$ cat src/rtl/hlr_booth_seq_mul.sv
// Iterative signed Booth multiplier, one partial product per clock.
// Exact radix-4, or approximate R8ABE2 low groups with carry-dropped low adder bits.
module hlr_booth_seq_mul #(
  parameter int WIDTH      = 8,
  parameter int NUM_R8     = 2,
  parameter int TRUNC_BITS = 4
) (
  input  logic               clk,
  input  logic               rst,
  input  logic               in_valid,
  output logic               in_ready,
  input  logic [WIDTH-1:0]   in_x,
  input  logic [WIDTH-1:0]   in_y,
  input  logic               in_approx,
  output logic               out_valid,
  input  logic               out_ready,
  output logic [2*WIDTH-1:0] out_prod,
  output logic               out_approx
);

  localparam int AW = 2*WIDTH+1;
  localparam int PW = $clog2(WIDTH+1);
  localparam logic [PW-1:0] POS_END = PW'(WIDTH);
  localparam logic [PW-1:0] R8_END  = PW'(3*NUM_R8);
  localparam logic [AW-1:0] LOW_MASK = ~({AW{1'b1}} << TRUNC_BITS);

  typedef enum logic [1:0] {IDLE, RUN, DONE} state_t;

  state_t state, state_nxt;

  logic [WIDTH-1:0] x_r;
  logic [AW-1:0]    y_r;
  logic             approx_r;
  logic [AW-1:0]    acc;
  logic [PW-1:0]    pos;

  logic [WIDTH+1:0] xz;
  logic [3:0]       wnd;
  logic             r8;
  logic             neg;
  logic [1:0]       mag;
  logic [AW-1:0]    mult;
  logic [AW-1:0]    pp;
  logic [AW-1:0]    acc_nxt;
  logic [PW-1:0]    pos_nxt;
  logic             last;

  always_comb begin
    xz  = {x_r[WIDTH-1], x_r, 1'b0};
    wnd = xz[pos +: 4];
    r8  = approx_r && (pos < R8_END);
  end

  // mag: 0 -> 0, 1 -> y, 2 -> 2y, 3 -> 4y
  always_comb begin
    mag = 2'd0;
    neg = 1'b0;
    if (r8) begin
      unique case (wnd)
        4'b0001, 4'b0010:          mag = 2'd1;
        4'b0011, 4'b0100, 4'b0101: mag = 2'd2;
        4'b0110, 4'b0111:          mag = 2'd3;
        4'b1000, 4'b1001: begin
          mag = 2'd3;
          neg = 1'b1;
        end
        4'b1010, 4'b1011, 4'b1100: begin
          mag = 2'd2;
          neg = 1'b1;
        end
        4'b1101, 4'b1110: begin
          mag = 2'd1;
          neg = 1'b1;
        end
        default: ;
      endcase
    end else begin
      unique case (wnd[2:0])
        3'b001, 3'b010: mag = 2'd1;
        3'b011:         mag = 2'd2;
        3'b100: begin
          mag = 2'd2;
          neg = 1'b1;
        end
        3'b101, 3'b110: begin
          mag = 2'd1;
          neg = 1'b1;
        end
        default: ;
      endcase
    end
  end

  always_comb begin
    unique case (mag)
      2'd1:    mult = y_r;
      2'd2:    mult = y_r << 1;
      2'd3:    mult = y_r << 2;
      default: mult = '0;
    endcase
    pp = (neg ? -mult : mult) << pos;
  end

  // Masking the low lanes out of the add keeps any carry from reaching TRUNC_BITS.
  always_comb begin
    if (approx_r) begin
      acc_nxt = ((acc & ~LOW_MASK) + (pp & ~LOW_MASK))
              | ((acc ^ pp) & LOW_MASK);
    end else begin
      acc_nxt = acc + pp;
    end
    pos_nxt = pos + (r8 ? PW'(3) : PW'(2));
    last    = (pos_nxt == POS_END);
  end

  always_comb begin
    state_nxt = state;
    unique case (state)
      IDLE: if (in_valid) state_nxt = RUN;
      RUN:  if (last) state_nxt = DONE;
      DONE: if (out_ready) state_nxt = IDLE;
      default: state_nxt = IDLE;
    endcase
  end

  always_ff @(posedge clk) begin
    if (rst) state <= IDLE;
    else     state <= state_nxt;
  end

  always_ff @(posedge clk) begin
    if (rst) begin
      x_r        <= '0;
      y_r        <= '0;
      approx_r   <= 1'b0;
      acc        <= '0;
      pos        <= '0;
      out_prod   <= '0;
      out_approx <= 1'b0;
    end else begin
      if (state == IDLE && in_valid) begin
        x_r      <= in_x;
        y_r      <= {{(WIDTH+1){in_y[WIDTH-1]}}, in_y};
        approx_r <= in_approx;
        acc      <= '0;
        pos      <= '0;
      end
      if (state == RUN) begin
        acc <= acc_nxt;
        pos <= pos_nxt;
        if (last) begin
          out_prod   <= acc_nxt[2*WIDTH-1:0];
          out_approx <= approx_r;
        end
      end
    end
  end

  assign in_ready  = (state == IDLE);
  assign out_valid = (state == DONE);

endmodule

$ cat config.mk
export PLATFORM = ihp-sg13g2
export DESIGN_NAME = hlr_booth_seq_mul
export DESIGN_NICKNAME = d
export VERILOG_FILES = /design/src/rtl/hlr_booth_seq_mul.sv
export SDC_FILE = /design/constraint.sdc
export NUM_CORES = 1
export LEC_CHECK = 0
export BUFFER_PORTS_ARGS = -buffer_cell sg13g2_buf_2
export CORE_MARGIN = 20
export CORE_UTILIZATION = 65
export DETAILED_ROUTE_END_ITERATION = 16
export GPL_ROUTABILITY_DRIVEN = 0
export PLACE_DENSITY = 0.86
export RECOVER_POWER = 50
export SLEW_MARGIN = 20
export SYNTH_ARGS = -nofsm -noshare
export SYNTH_HDL_FRONTEND = slang
export SYNTH_SLANG_ARGS = --single-unit
$ cat constraint.sdc
create_clock -name clk -period 8.9 [get_ports clk]
set_input_delay 1.78 -clock clk [delete_from_list [all_inputs] [get_ports clk]]
set_output_delay 1.78 -clock clk [all_outputs]
set_load 0.005 [all_outputs]
$ cat ihp-sg13g2_excerpts/config.mk
# Excerpt of ihp-sg13g2/config.mk
# A value set with ?= is a default, which the design's own settings replace.
export DONT_USE_CELLS += \
sg13g2_lgcp_1 \
sg13g2_sighold \
sg13g2_slgcp_1 \
sg13g2_dfrbp_2
export MIN_ROUTING_LAYER    ?= Metal2
export MAX_ROUTING_LAYER    ?= Metal5
$ cat ihp-sg13g2_excerpts/tech.lef
# Excerpt of ihp-sg13g2/lef/sg13g2_tech.lef
LAYER Metal2
  TYPE ROUTING ;
  DIRECTION VERTICAL ;
  PITCH 0.48 ;
  WIDTH 0.20 ;
END Metal2
LAYER Metal3
  TYPE ROUTING ;
  DIRECTION HORIZONTAL ;
  PITCH 0.42 ;
  WIDTH 0.20 ;
END Metal3
LAYER Metal4
  TYPE ROUTING ;
  DIRECTION VERTICAL ;
  PITCH 0.48 ;
  WIDTH 0.20 ;
END Metal4
LAYER Metal5
  TYPE ROUTING ;
  DIRECTION HORIZONTAL ;
  PITCH 0.42 ;
  WIDTH 0.20 ;
END Metal5
# Excerpt of ihp-sg13g2/lef/sg13g2_stdcell.lef
SITE CoreSite
  CLASS CORE ;
  SIZE 0.48 BY 3.78 ;
END CoreSite
$ cat ihp-sg13g2_excerpts/setRC.tcl
# Excerpt of ihp-sg13g2/setRC.tcl
# Resistance in kohm and capacitance in pF, per um of wire. Final timing uses extracted values instead.
set_layer_rc -layer Metal2 -resistance 2.53519E-03 -capacitance 1.69121E-04
set_layer_rc -layer Metal3 -resistance 1.54329E-03 -capacitance 1.82832E-04
set_layer_rc -layer Metal4 -resistance 6.31424E-04 -capacitance 1.66454E-04
set_layer_rc -layer Metal5 -resistance 6.84051E-04 -capacitance 8.57431E-05
set_wire_rc -signal -resistance 2.07259E-03 -capacitance 1.73072E-04
set_wire_rc -clock -resistance 2.48603E-03 -capacitance 1.44812E-04
$ cat ihp-sg13g2_excerpts/cells.lib
/* Excerpt of the cell library that the flow read, with its values unchanged. Cells: for some kinds
   of gate, the type with the most total area after synthesis of the first run. It also covers part
   of the worst setup path after synthesis of the first run. Some of that path's arcs have their
   delay table, in full. Everything else is left out. */
/* ihp-sg13g2/lib/sg13g2_stdcell_typ_1p20V_25C.lib */
library (sg13g2_stdcell_typ_1p20V_25C) {
  delay_model : table_lookup;
  capacitive_load_unit (1,pf);
  leakage_power_unit : "1pW";
  time_unit : "1ns";
  voltage_unit : "1V";
  nom_temperature : 25;
  nom_voltage : 1.2;
  operating_conditions (sg13g2_stdcell_typ_1p20V_25C) {
    process : 1;
    temperature : 25;
    voltage : 1.2;
  }
  lu_table_template (TIMING_DELAY_7x7ds1) {
    variable_1 : input_net_transition;
    variable_2 : total_output_net_capacitance;
  }
  cell (sg13g2_a21oi_1) {
    area : 9.072;
    cell_leakage_power : 114.477;
    pin (Y) {
      direction : "output";
      function : "!((A1*A2)+B1)";
    }
    pin (A1) {
      direction : "input";
      capacitance : 0.00301392;
      rise_capacitance : 0.00298592;
      fall_capacitance : 0.00304192;
    }
    pin (A2) {
      direction : "input";
      capacitance : 0.00304949;
      rise_capacitance : 0.00309582;
      fall_capacitance : 0.00300316;
    }
    pin (B1) {
      direction : "input";
      capacitance : 0.00287829;
      rise_capacitance : 0.0029488;
      fall_capacitance : 0.00280779;
    }
  }
  cell (sg13g2_and4_1) {
    area : 14.5152;
    pin (X) {
      direction : "output";
      function : "(A*B*C*D)";
      timing () {
        related_pin : "D";
        timing_sense : positive_unate;
        timing_type : combinational;
        cell_rise (TIMING_DELAY_7x7ds1) {
          index_1 ("0.0186, 0.0966, 0.174, 0.3294, 0.6408, 1.263, 2.5074");
          index_2 ("0.001, 0.0234, 0.039, 0.0648, 0.108, 0.18, 0.3");
          values ( \
            "0.139669, 0.222515, 0.268042, 0.340424, 0.460277, 0.659686, 0.992166", \
            "0.167619, 0.250848, 0.296248, 0.368772, 0.488779, 0.688332, 1.02136", \
            "0.188147, 0.272422, 0.317811, 0.390374, 0.51056, 0.710065, 1.04319", \
            "0.219707, 0.306693, 0.352879, 0.425586, 0.545731, 0.74549, 1.07782", \
            "0.266848, 0.358678, 0.406037, 0.478739, 0.599117, 0.799065, 1.13135", \
            "0.328531, 0.433812, 0.482444, 0.556144, 0.67682, 0.876498, 1.209", \
            "0.406744, 0.535035, 0.590055, 0.667628, 0.790693, 0.991839, 1.32368" \
          );
        }
      }
    }
    pin (A) {
      direction : "input";
      capacitance : 0.00236977;
      rise_capacitance : 0.0023564;
      fall_capacitance : 0.00238314;
    }
    pin (B) {
      direction : "input";
      capacitance : 0.00249579;
      rise_capacitance : 0.00253026;
      fall_capacitance : 0.00246131;
    }
    pin (C) {
      direction : "input";
      capacitance : 0.00249119;
      rise_capacitance : 0.00253497;
      fall_capacitance : 0.00244741;
    }
    pin (D) {
      direction : "input";
      capacitance : 0.00249915;
      rise_capacitance : 0.00255237;
      fall_capacitance : 0.00244592;
    }
  }
  cell (sg13g2_dfrbpq_1) {
    area : 48.9888;
    cell_leakage_power : 510.516;
    pin (Q) {
      direction : "output";
      function : "IQ";
    }
    pin (CLK) {
      direction : "input";
      capacitance : 0.00276968;
      rise_capacitance : 0.00296935;
      fall_capacitance : 0.00253673;
    }
    pin (D) {
      direction : "input";
      capacitance : 0.00141962;
      rise_capacitance : 0.00140953;
      fall_capacitance : 0.00142972;
    }
    pin (RESET_B) {
      direction : "input";
      capacitance : 0.00508666;
      rise_capacitance : 0.00509659;
      fall_capacitance : 0.00507838;
    }
    ff (IQ,IQN) {
      clear : "RESET_B'";
      clocked_on : "CLK";
      next_state : "D";
    }
  }
  cell (sg13g2_mux2_1) {
    area : 18.144;
    pin (X) {
      direction : "output";
      function : "(!S*A0)+(S*A1)";
      timing () {
        related_pin : "A1";
        timing_sense : positive_unate;
        timing_type : combinational;
        cell_fall (TIMING_DELAY_7x7ds1) {
          index_1 ("0.0186, 0.0966, 0.174, 0.3294, 0.6408, 1.263, 2.5074");
          index_2 ("0.001, 0.0234, 0.039, 0.0648, 0.108, 0.18, 0.3");
          values ( \
            "0.0969935, 0.171768, 0.209285, 0.267736, 0.364094, 0.52397, 0.790293", \
            "0.128675, 0.204437, 0.242149, 0.300674, 0.397011, 0.557194, 0.823168", \
            "0.152699, 0.230586, 0.268573, 0.327502, 0.423945, 0.58401, 0.850178", \
            "0.188545, 0.271794, 0.310339, 0.370033, 0.467021, 0.627078, 0.893433", \
            "0.239042, 0.332715, 0.372456, 0.432614, 0.529993, 0.690466, 0.957403", \
            "0.306832, 0.41617, 0.459313, 0.521213, 0.618894, 0.779639, 1.04617", \
            "0.400154, 0.532625, 0.581955, 0.649399, 0.748703, 0.910653, 1.17651" \
          );
        }
      }
    }
    pin (A0) {
      direction : "input";
      capacitance : 0.00278055;
      rise_capacitance : 0.00282301;
      fall_capacitance : 0.00273808;
    }
    pin (A1) {
      direction : "input";
      capacitance : 0.00288461;
      rise_capacitance : 0.0029269;
      fall_capacitance : 0.00284232;
    }
    pin (S) {
      direction : "input";
      capacitance : 0.00505031;
      rise_capacitance : 0.00509659;
      fall_capacitance : 0.00500403;
    }
  }
  cell (sg13g2_nand2_1) {
    area : 7.2576;
    cell_leakage_power : 81.2456;
    pin (Y) {
      direction : "output";
      function : "!(A*B)";
    }
    pin (A) {
      direction : "input";
      capacitance : 0.00288593;
      rise_capacitance : 0.00292764;
      fall_capacitance : 0.00284422;
    }
    pin (B) {
      direction : "input";
      capacitance : 0.00297812;
      rise_capacitance : 0.00309603;
      fall_capacitance : 0.0028602;
    }
  }
  cell (sg13g2_or2_1) {
    area : 9.072;
    pin (X) {
      direction : "output";
      function : "(A+B)";
      timing () {
        related_pin : "A";
        timing_sense : positive_unate;
        timing_type : combinational;
        cell_rise (TIMING_DELAY_7x7ds1) {
          index_1 ("0.0186, 0.0966, 0.174, 0.3294, 0.6408, 1.263, 2.5074");
          index_2 ("0.001, 0.0234, 0.039, 0.0648, 0.108, 0.18, 0.3");
          values ( \
            "0.0563667, 0.122341, 0.165774, 0.237463, 0.357008, 0.555979, 0.887581", \
            "0.0935304, 0.160028, 0.203514, 0.275138, 0.394738, 0.594669, 0.925671", \
            "0.117497, 0.184864, 0.228309, 0.299867, 0.419418, 0.618627, 0.95038", \
            "0.152188, 0.221451, 0.264793, 0.336617, 0.45612, 0.655116, 0.987167", \
            "0.198737, 0.275622, 0.318411, 0.389313, 0.508599, 0.707384, 1.03908", \
            "0.261431, 0.350174, 0.393657, 0.464476, 0.583084, 0.781821, 1.1128", \
            "0.339497, 0.449747, 0.495955, 0.566761, 0.686559, 0.884863, 1.21571" \
          );
        }
      }
    }
    pin (A) {
      direction : "input";
      capacitance : 0.00246875;
      rise_capacitance : 0.0024593;
      fall_capacitance : 0.00247819;
    }
    pin (B) {
      direction : "input";
      capacitance : 0.00229712;
      rise_capacitance : 0.00234896;
      fall_capacitance : 0.00224527;
    }
  }
}
# Use of the excerpt's cells after synthesis of the first run
[synth_cells_by_type]
columns = ["cell_type", "count", "total_area_um2"]
rows = [
  ["dfrbpq_1", 56, 2743.4],
  ["a21oi_1", 95, 861.8],
  ["nand2_1", 95, 689.5],
  ["mux2_1", 22, 399.2],
  ["or2_1", 15, 136.1],
  ["and4_1", 8, 116.1],
  ["other types (34)", 467, 4822.1],
  ["total", 758, 9768.2],
]

# Cell delays on the worst setup path before layout of the first run
# OpenSTA, ideal clock, no wires.
[synth_path_start]
path_kind = "flip-flop to flip-flop"
launch_clk_at_ns = 0.0000
[synth_arcs]
columns = ["cell_type", "pins", "edge_in_out", "input_slew_ns", "fanout", "output_load_pF", "arc_delay_ns"]
rows = [
  ["dfrbpq_1", "CLK -> Q", "rise -> rise", 0.0000, 1, 0.0087, 0.1698],
  ["buf_8", "A -> X", "rise -> rise", 0.0467, 5, 0.0377, 0.0840],
  ["buf_16", "A -> X", "rise -> rise", 0.0333, 10, 0.0445, 0.0717],
  ["mux2_1", "S -> X", "rise -> fall", 0.0256, 2, 0.0057, 0.1555],
  ["mux4_1", "A1 -> X", "fall -> fall", 0.0433, 7, 0.0189, 0.2350],
  ["nor2b_1", "B_N -> Y", "fall -> fall", 0.0871, 1, 0.0028, 0.0928],
  ["mux2_1", "A1 -> X", "fall -> fall", 0.0262, 1, 0.0030, 0.1066],
  ["a221oi_1", "A2 -> Y", "fall -> rise", 0.0352, 2, 0.0064, 0.1735],
  ["buf_4", "A -> X", "rise -> rise", 0.1533, 10, 0.0269, 0.1561],
  ["or2_1", "A -> X", "rise -> rise", 0.0491, 1, 0.0039, 0.0793],
  ["buf_4", "A -> X", "rise -> rise", 0.0277, 7, 0.0196, 0.0909],
  ["nand4_1", "C -> Y", "rise -> fall", 0.0371, 4, 0.0171, 0.2137],
  ["[... 3 more ...]", "-", "-", "-", "-", "-", "-"],
  ["a21o_1", "A2 -> X", "rise -> rise", 0.1427, 3, 0.0088, 0.1572],
  ["a21oi_1", "A2 -> Y", "rise -> fall", 0.0538, 2, 0.0056, 0.0768],
  ["nor2_1", "B -> Y", "fall -> rise", 0.0610, 3, 0.0084, 0.0939],
  ["and4_1", "D -> X", "rise -> rise", 0.0933, 3, 0.0085, 0.1943],
  ["or3_1", "A -> X", "rise -> rise", 0.0623, 1, 0.0027, 0.0925],
  ["buf_2", "A -> X", "rise -> rise", 0.0248, 4, 0.0150, 0.0804],
  ["o21ai_1", "B1 -> Y", "rise -> fall", 0.0423, 3, 0.0082, 0.0693],
  ["and3_1", "B -> X", "fall -> fall", 0.0786, 1, 0.0036, 0.1006],
  ["buf_4", "A -> X", "fall -> fall", 0.0252, 7, 0.0274, 0.0840],
  ["mux2_1", "S -> X", "fall -> fall", 0.0358, 2, 0.0089, 0.1383],
  ["nor4_2", "C -> Y", "fall -> rise", 0.0522, 1, 0.0030, 0.1138],
  ["nor3_1", "B -> Y", "rise -> fall", 0.0910, 1, 0.0014, 0.0548],
]
[synth_capture]
t_arrival_ns = 3.4909
required_time_ns = 8.7780
setup_slack_ns = 5.2870

==> flow_metrics.env, run 1 <==
export IMPL_status="finished clean"
export IMPL_track_usage_pct=10.30
export IMPL_wl_metal4_mm=1.369
export IMPL_path_class="register to register"
export IMPL_cp_cell_sequence="buf_1 > mux2_1 > a221oi_1 > xnor2_1 > a221oi_1 > buf_1 > or2_1 > and4_2 > nand3_1 > a221oi_1 > a221oi_1 > nor2_2 > a221oi_1 > a221oi_1 > and4_1 > nor4_1 > nor3_2 > nand3_1 > a21o_1 > a21oi_1 > nor2_1"
export IMPL_cp_depth=21
export IMPL_drc=0
export IMPL_tap_cells=0
export IMPL_grt_pass1_vias=5373
export IMPL_skew_ps=9.016
export IMPL_holdBufCountCts=0
export IMPL_die_area_um2=26440
export IMPL_diodes=0
export IMPL_fin_setup_tns_ps=0
export IMPL_fp_dieW_um=162.6
export IMPL_leakage_nw=285.7
export IMPL_seq_area_um2=2743
export IMPL_power_density_nw_per_um2=55.46
export IMPL_coreArea_um2=14340
export IMPL_drt_iter0_drc=441
export IMPL_syn_avg_cell_area_um2=12.89
export IMPL_netlist_area_um2=9769
export IMPL_worstSetupEndpointType="register"
export IMPL_ioPinCount=40
export IMPL_vias=5696
export IMPL_placed_area_um2=10260
export IMPL_clk_latency_ps=240
export IMPL_path_clk_slew_ps=60
export IMPL_ys_ff_latch=56
export IMPL_peakVddDrop_v=0.001081
export IMPL_netlist_instances=758
export IMPL_synth_yosys_seq_area_share_pct=28.08
export IMPL_wl_mm=19.84
export IMPL_start_util_pct=68.11
export IMPL_ctsLongestPathBuffers=2
export IMPL_worst_pin_slew_ps=484.4
export IMPL_area_growth_pct=5.981
export IMPL_dr_wl_metal3_mm=8.177
export IMPL_maxCapViolCount=0
export IMPL_whs_path_depth=2
export IMPL_multiInputGateArea_um2=6225
export IMPL_slowest_delay_ps=400
export IMPL_slew_violations=0
export IMPL_ant_nets=0
export IMPL_cts_tree="done"
export IMPL_hold_path_class="register to register"
export IMPL_dp_hpwl_mm=16.12
export IMPL_post_cts_repair_setup_buffers=0
export IMPL_cp_top_family="compound AO/OA/AOI/OAI gates"
export IMPL_fmax_ghz=0.2149
export IMPL_std_cell_rows=31
export IMPL_cts_buffers=9
export IMPL_r2r_cells=21
export IMPL_drt_first_pass_iters=5
export IMPL_finalPower_w=0.0005741
export IMPL_routedWlPerCell_um=23.43
export IMPL_synth_commonest_cells="a21oi_1 (95), nand2_1 (95), nor2_1 (83)"
export IMPL_grt_max_degree=9
export IMPL_grt_pass1_wl_mm=32.64
export IMPL_grt_ovfl_total=0
export IMPL_antenna_found_initial=0
export IMPL_crit_top_cell="a221oi_1"
export IMPL_cts_sinks=56
export IMPL_die_y_um=162.6
export IMPL_min_period_over_period_pct=52.29
export IMPL_path_max_fanout=8
export IMPL_finalCriticalPeriod_ps=4654
export IMPL_place_inst=838
export IMPL_nets=870
export IMPL_relSlewSlack_pct=80.68
export IMPL_routed_top_layer="Metal5"
export IMPL_reg2reg_slack_ps=4250
export IMPL_worstPathBufferInverterCount=2
export IMPL_synthFlopType="dfrbpq_1"
export IMPL_synthDistinctLibCells=40
export IMPL_wl_metal2_mm=10.29
export IMPL_htree_levels=3
export IMPL_viasPerCell=6.725
export IMPL_fin_cells=847
export IMPL_fanout_violations=0
export IMPL_cp_slowest_cell="a221oi_1"
export IMPL_port_buffers=39
export IMPL_hold_viol=0
export IMPL_yosysWarningCount=1
export IMPL_start_kind="register"
export IMPL_yosys_area_top_type="dfrbpq_1"
export IMPL_cp_required_ps=9020
export IMPL_final_setup_viol_count=0
export IMPL_drive_gt1_share_pct=4.959
export IMPL_fillers=743
export IMPL_root_buffer="buf_4"
export IMPL_arrival_ps=4770
export IMPL_synthTopCellsByArea="dfrbpq_1 (28%), a21oi_1 (8.8%), nand2_1 (7.1%)"
export IMPL_rsz0062_at_grt="false"
export IMPL_synthDominantCellAreaShare_pct=28.08
export IMPL_fin_area_um2=10350
export IMPL_cts_resized=0
-- logic make-up after synthesis --
family / Yosys count / synth area share, %
DFF: 56 / 28.08
other: 1 / 0.07430
AOI/OAI and AO/OA: 206 / 22.14
muxes: 28 / 6.427
buffers and inverters: 93 / 8.117
and+or+nand+nor: 348 / 31.30
xor gates and xnor gates: 26 / 3.864
-- path summary, 6_finish.rpt --
check | endpoint | start
min | out_prod[4] | out_prod[4]
max reg2reg | acc[12] | pos[0]
max | acc[12] | pos[0]
min reg2reg | out_prod[4] | out_prod[4]
-- cell type report --
type,instances,area share (%)
Clock buffer,9,1.262
Multi-Input combinational cell,608,60.13
Timing Repair Buffer,92,6.800
Sequential cell,56,26.50
Tie cell,56,3.926
Inverter,26,1.385
-- placed cells by master, fill, tap and decap left out, types with 8 or more instances in the layout --
| cell type | instances |
|---|---|
| mux2_1 | 22 |
| and2_1 | 17 |
| a21o_1 | 27 |
| tiehi | 56 |
| and4_1 | 8 |
| a21oi_1 | 95 |
| nor3_1 | 26 |
| nor2b_1 | 14 |
| a22oi_1 | 15 |
| o21ai_1 | 38 |
| a221oi_1 | 28 |
| buf_1 | 72 |
| nand2_1 | 95 |
| nand3_1 | 34 |
| inv_1 | 25 |
| dfrbpq_1 | 56 |
| nand2b_1 | 9 |
| nor2_1 | 83 |
| buf_4 | 9 |
| or3_1 | 8 |
| or2_1 | 15 |
| nand4_1 | 9 |
| buf_2 | 20 |
| xnor2_1 | 19 |
-- metrics by stage --
step                      worst slack, ps  util, %  hold WS, ps
after detailed placement             4351    71.51        288.3
after CTS                            4330    72.42        303.4
after global routing                 3816    72.18        334.6
after global placement               4630    71.51        282.2
after floorplan                      5287        -        269.2
final                                4246    72.18        300.6
-- state kept, by name, summed over array words and instances (netlist names) --
register    cells
out_approx      1
y_r             8
x_r             8
state           2
acc            16
pos             4
approx_r        1
out_prod       16
-- worst min-delay path: cells and delay by family, from the launching register on --
| family | cells | cell delay (ps) |
|---|---|---|
| AO/OA/AOI/OAI | 1 | 50 |
| flip-flops | 1 | 180 |
| AND/OR/NAND/NOR | 1 | 30 |
-- routing by layer --
layer | GRT usage [%] | up-vias
Metal4 | 0.08670 | 5
Metal1 | - | 2847
Metal2 | 27.73 | 2575
Metal5 | 0 | -
Metal3 | 14.93 | 269
-- power breakdown --
group          internal, W  switching, W  total [W]
registers         0.000348    0.00000617   0.000354
logic            0.0000488     0.0000800   0.000129
clock network    0.0000374     0.0000534  0.0000910
total             0.000434      0.000140   0.000574
Note: power is estimated with default switching activity, not from simulation.
==> run 2: changes to the inputs <==
--- a/config.mk
+++ b/config.mk
@@ -5,12 +5,13 @@
 export SDC_FILE = /design/constraint.sdc
 export NUM_CORES = 1
 export LEC_CHECK = 0
+export ABC_AREA = 1
 export BUFFER_PORTS_ARGS = -buffer_cell sg13g2_buf_2
 export CORE_MARGIN = 20
-export CORE_UTILIZATION = 65
+export CORE_UTILIZATION = 61
 export DETAILED_ROUTE_END_ITERATION = 16
 export GPL_ROUTABILITY_DRIVEN = 0
-export PLACE_DENSITY = 0.86
+export PLACE_DENSITY = 0.82
 export RECOVER_POWER = 50
 export SLEW_MARGIN = 20
 export SYNTH_ARGS = -nofsm -noshare
==> constraint.sdc (replaced) <==
create_clock -name clk -period 4.6 [get_ports clk]
set_input_delay 0.92 -clock clk [delete_from_list [all_inputs] [get_ports clk]]
set_output_delay 0.92 -clock clk [all_outputs]
set_load 0.005 [all_outputs]
==> flow_metrics.env, run 2 <==
export IMPL_cp_slowest_cell="nor3_1"
export IMPL_status="finished clean"
export IMPL_post_cts_repair_setup_buffers=0
export IMPL_slowest_delay_ps=370
export IMPL_grt_pass1_wl_mm=24.68
export IMPL_drt_first_pass_iters=4
export IMPL_diodes=0
export IMPL_coreArea_um2=12310
export IMPL_ctsLongestPathBuffers=2
export IMPL_fp_dieW_um=152.8
export IMPL_synthDistinctLibCells=34
export IMPL_start_kind="register"
export IMPL_drc=0
export IMPL_arrival_ps=3960
export IMPL_cts_tree="done"
export IMPL_path_class="register to register"
export IMPL_cp_required_ps=4710
export IMPL_start_util_pct=63.07
export IMPL_die_y_um=152.8
export IMPL_synth_most_common_cell="nand2_1"
export IMPL_netlist_instances=624
export IMPL_drive_gt1_share_pct=10.35
export IMPL_hold_path_class="register to register"
export IMPL_peakVddDrop_v=0.003348
export IMPL_track_usage_pct=8.854
export IMPL_grt_pass1_vias=4154
export IMPL_root_buffer="buf_4"
export IMPL_grt_max_degree=9
export IMPL_path_max_fanout=6
export IMPL_routedWlPerCell_um=20.42
export IMPL_layout_commonest_cell="nand2_1"
export IMPL_slew_violations=0
export IMPL_reg_top3="acc: 16 flops, out_prod: 16 flops"
export IMPL_grt_ovfl_total=0
export IMPL_fin_setup_tns_ps=0
export IMPL_relSlewSlack_pct=83.50
export IMPL_ant_nets=0
export IMPL_die_area_um2=23360
export IMPL_leakage_nw=271.2
export IMPL_viasPerCell=5.772
export IMPL_drt_iter0_drc=275
export IMPL_netlist_area_um2=7766
export IMPL_post_route_util_pct=69.17
export IMPL_cts_sinks=56
export IMPL_wl_mm=14.99
export IMPL_antenna_found_initial=0
export IMPL_synth_comb_area_leader="simple AND/OR/NAND/NOR gates"
export IMPL_synth_yosys_seq_area_share_pct=35.33
export IMPL_ioPinCount=40
export IMPL_ys_ff_latch=56
export IMPL_cts_resized=0
export IMPL_hold_viol=0
export IMPL_area_growth_pct=9.673
export IMPL_crit_top_cell="nand2_2"
export IMPL_finalCriticalPeriod_ps=3849
export IMPL_cts_buffers=9
export IMPL_port_buffers=39
export IMPL_syn_avg_cell_area_um2=12.44
export IMPL_final_cell_mix="nand2_1 (142), a21oi_1 (71), dfrbpq_1 (56), tiehi (56), buf_1 (56)"
export IMPL_yosys_area_top_type="dfrbpq_1"
export IMPL_synthTopCellsByArea="dfrbpq_1 (35%), nand2_1 (13%), a21oi_1 (8.3%)"
export IMPL_nets=757
export IMPL_power_density_nw_per_um2=142.7
export IMPL_skew_ps=7.655
export IMPL_path_clk_slew_ps=50
export IMPL_worstSetupEndpointType="register"
export IMPL_synth_commonest_cells="nand2_1 (142), a21oi_1 (71), dfrbpq_1 (56)"
export IMPL_final_setup_viol_count=0
export IMPL_yosysWarningCount=1
export IMPL_synth_simple_gate_area_share_pct=34.72
export IMPL_reg2reg_slack_ps=750
export IMPL_synth_compound_area_share_pct=16.89
export IMPL_holdBufCountCts=0
export IMPL_worst_pin_slew_ps=413.8
export IMPL_std_cell_rows=29
export IMPL_dp_hpwl_mm=12.45
export IMPL_synthDominantCellAreaShare_pct=35.33
export IMPL_maxCapViolCount=0
export IMPL_vias=4237
export IMPL_clk_latency_ps=240
export IMPL_synthFlopType="dfrbpq_1"
export IMPL_fmax_ghz=0.2598
export IMPL_min_period_over_period_pct=83.66
export IMPL_synth_xor_xnor_area_share_pct=4.299
export IMPL_synth_mux_area_fraction_pct=0
export IMPL_fanout_violations=0
export IMPL_rsz0062_at_grt="false"
export IMPL_htree_levels=3
export IMPL_tap_cells=0
==> run 2: worst max-delay path: cells and delay by family (launching register included) <==
kind            cells  cell delay (ps)
compound gates      4              470
simple gates       25             2510
buf+inv             2              330
flops               1              260
xor+xnor            1              170
==> run 2: power by group <==
part / total [W] / switching (W) / internal, W
Sequential: 0.000703 / 0.0000140 / 0.000689
Clock: 0.000177 / 0.000104 / 0.0000723
Combinational: 0.000336 / 0.000210 / 0.000126
==> run 2: path summary, 6_finish.rpt <==
path / start / cells after the start / endpoint
worst min register to register: acc[7] / 2 / acc[7]
worst max register to register: pos[3] / 32 / acc[15]
worst max-delay path: pos[3] / 32 / acc[15]
worst min-delay path: acc[7] / 2 / acc[7]
==> run 2: layout make-up <==
cell class | count | area [um^2]
fillers | 651 | 3796
multi-input cells | 482 | 4335
repair buffers | 75 | 578.8
tie cells | 56 | 406.4
inverters | 56 | 323.0
flip-flops and latches | 56 | 2743
clock buffers | 9 | 130.6
==> run 2: per-layer routing <==
metal	vias to the layer above	share of wire (%)	wire length, um	GRT usage (%)
Metal1	2228	-	-	-
Metal2	1897	52	7760	22.51
Metal3	110	44	6650	13.92
Metal4	2	3.7	548	0
Metal5	-	0.19	29	0
==> run 2: metrics by stage <==
| stage | std cells | total power (W) | hold WS, ps | area [um^2] | worst slack (ps) |
|---|---|---|---|---|---|
| 2_1_floorplan | 679 | 0.0009717 | 275.9 | 8165 | 1538 |
| 3_3_place_gp | 725 | 0.001028 | 292.8 | 8430 | 1076 |
| 3_5_place_dp | 725 | 0.001040 | 296.1 | 8430 | 917.4 |
| 4_1_cts | 734 | 0.001213 | 310.6 | 8560 | 884.9 |
| 5_1_grt | 734 | 0.001272 | 329.7 | 8517 | 368.6 |
| 6_report | 734 | 0.001216 | 309.0 | 8517 | 751.5 |
==> run 2: logic make-up after synthesis <==
kind of cell / count (synthesis)
flops: 56
compound gates: 138
buf+inv: 85
simple gates: 321
other cells: 1
xor+xnor: 23
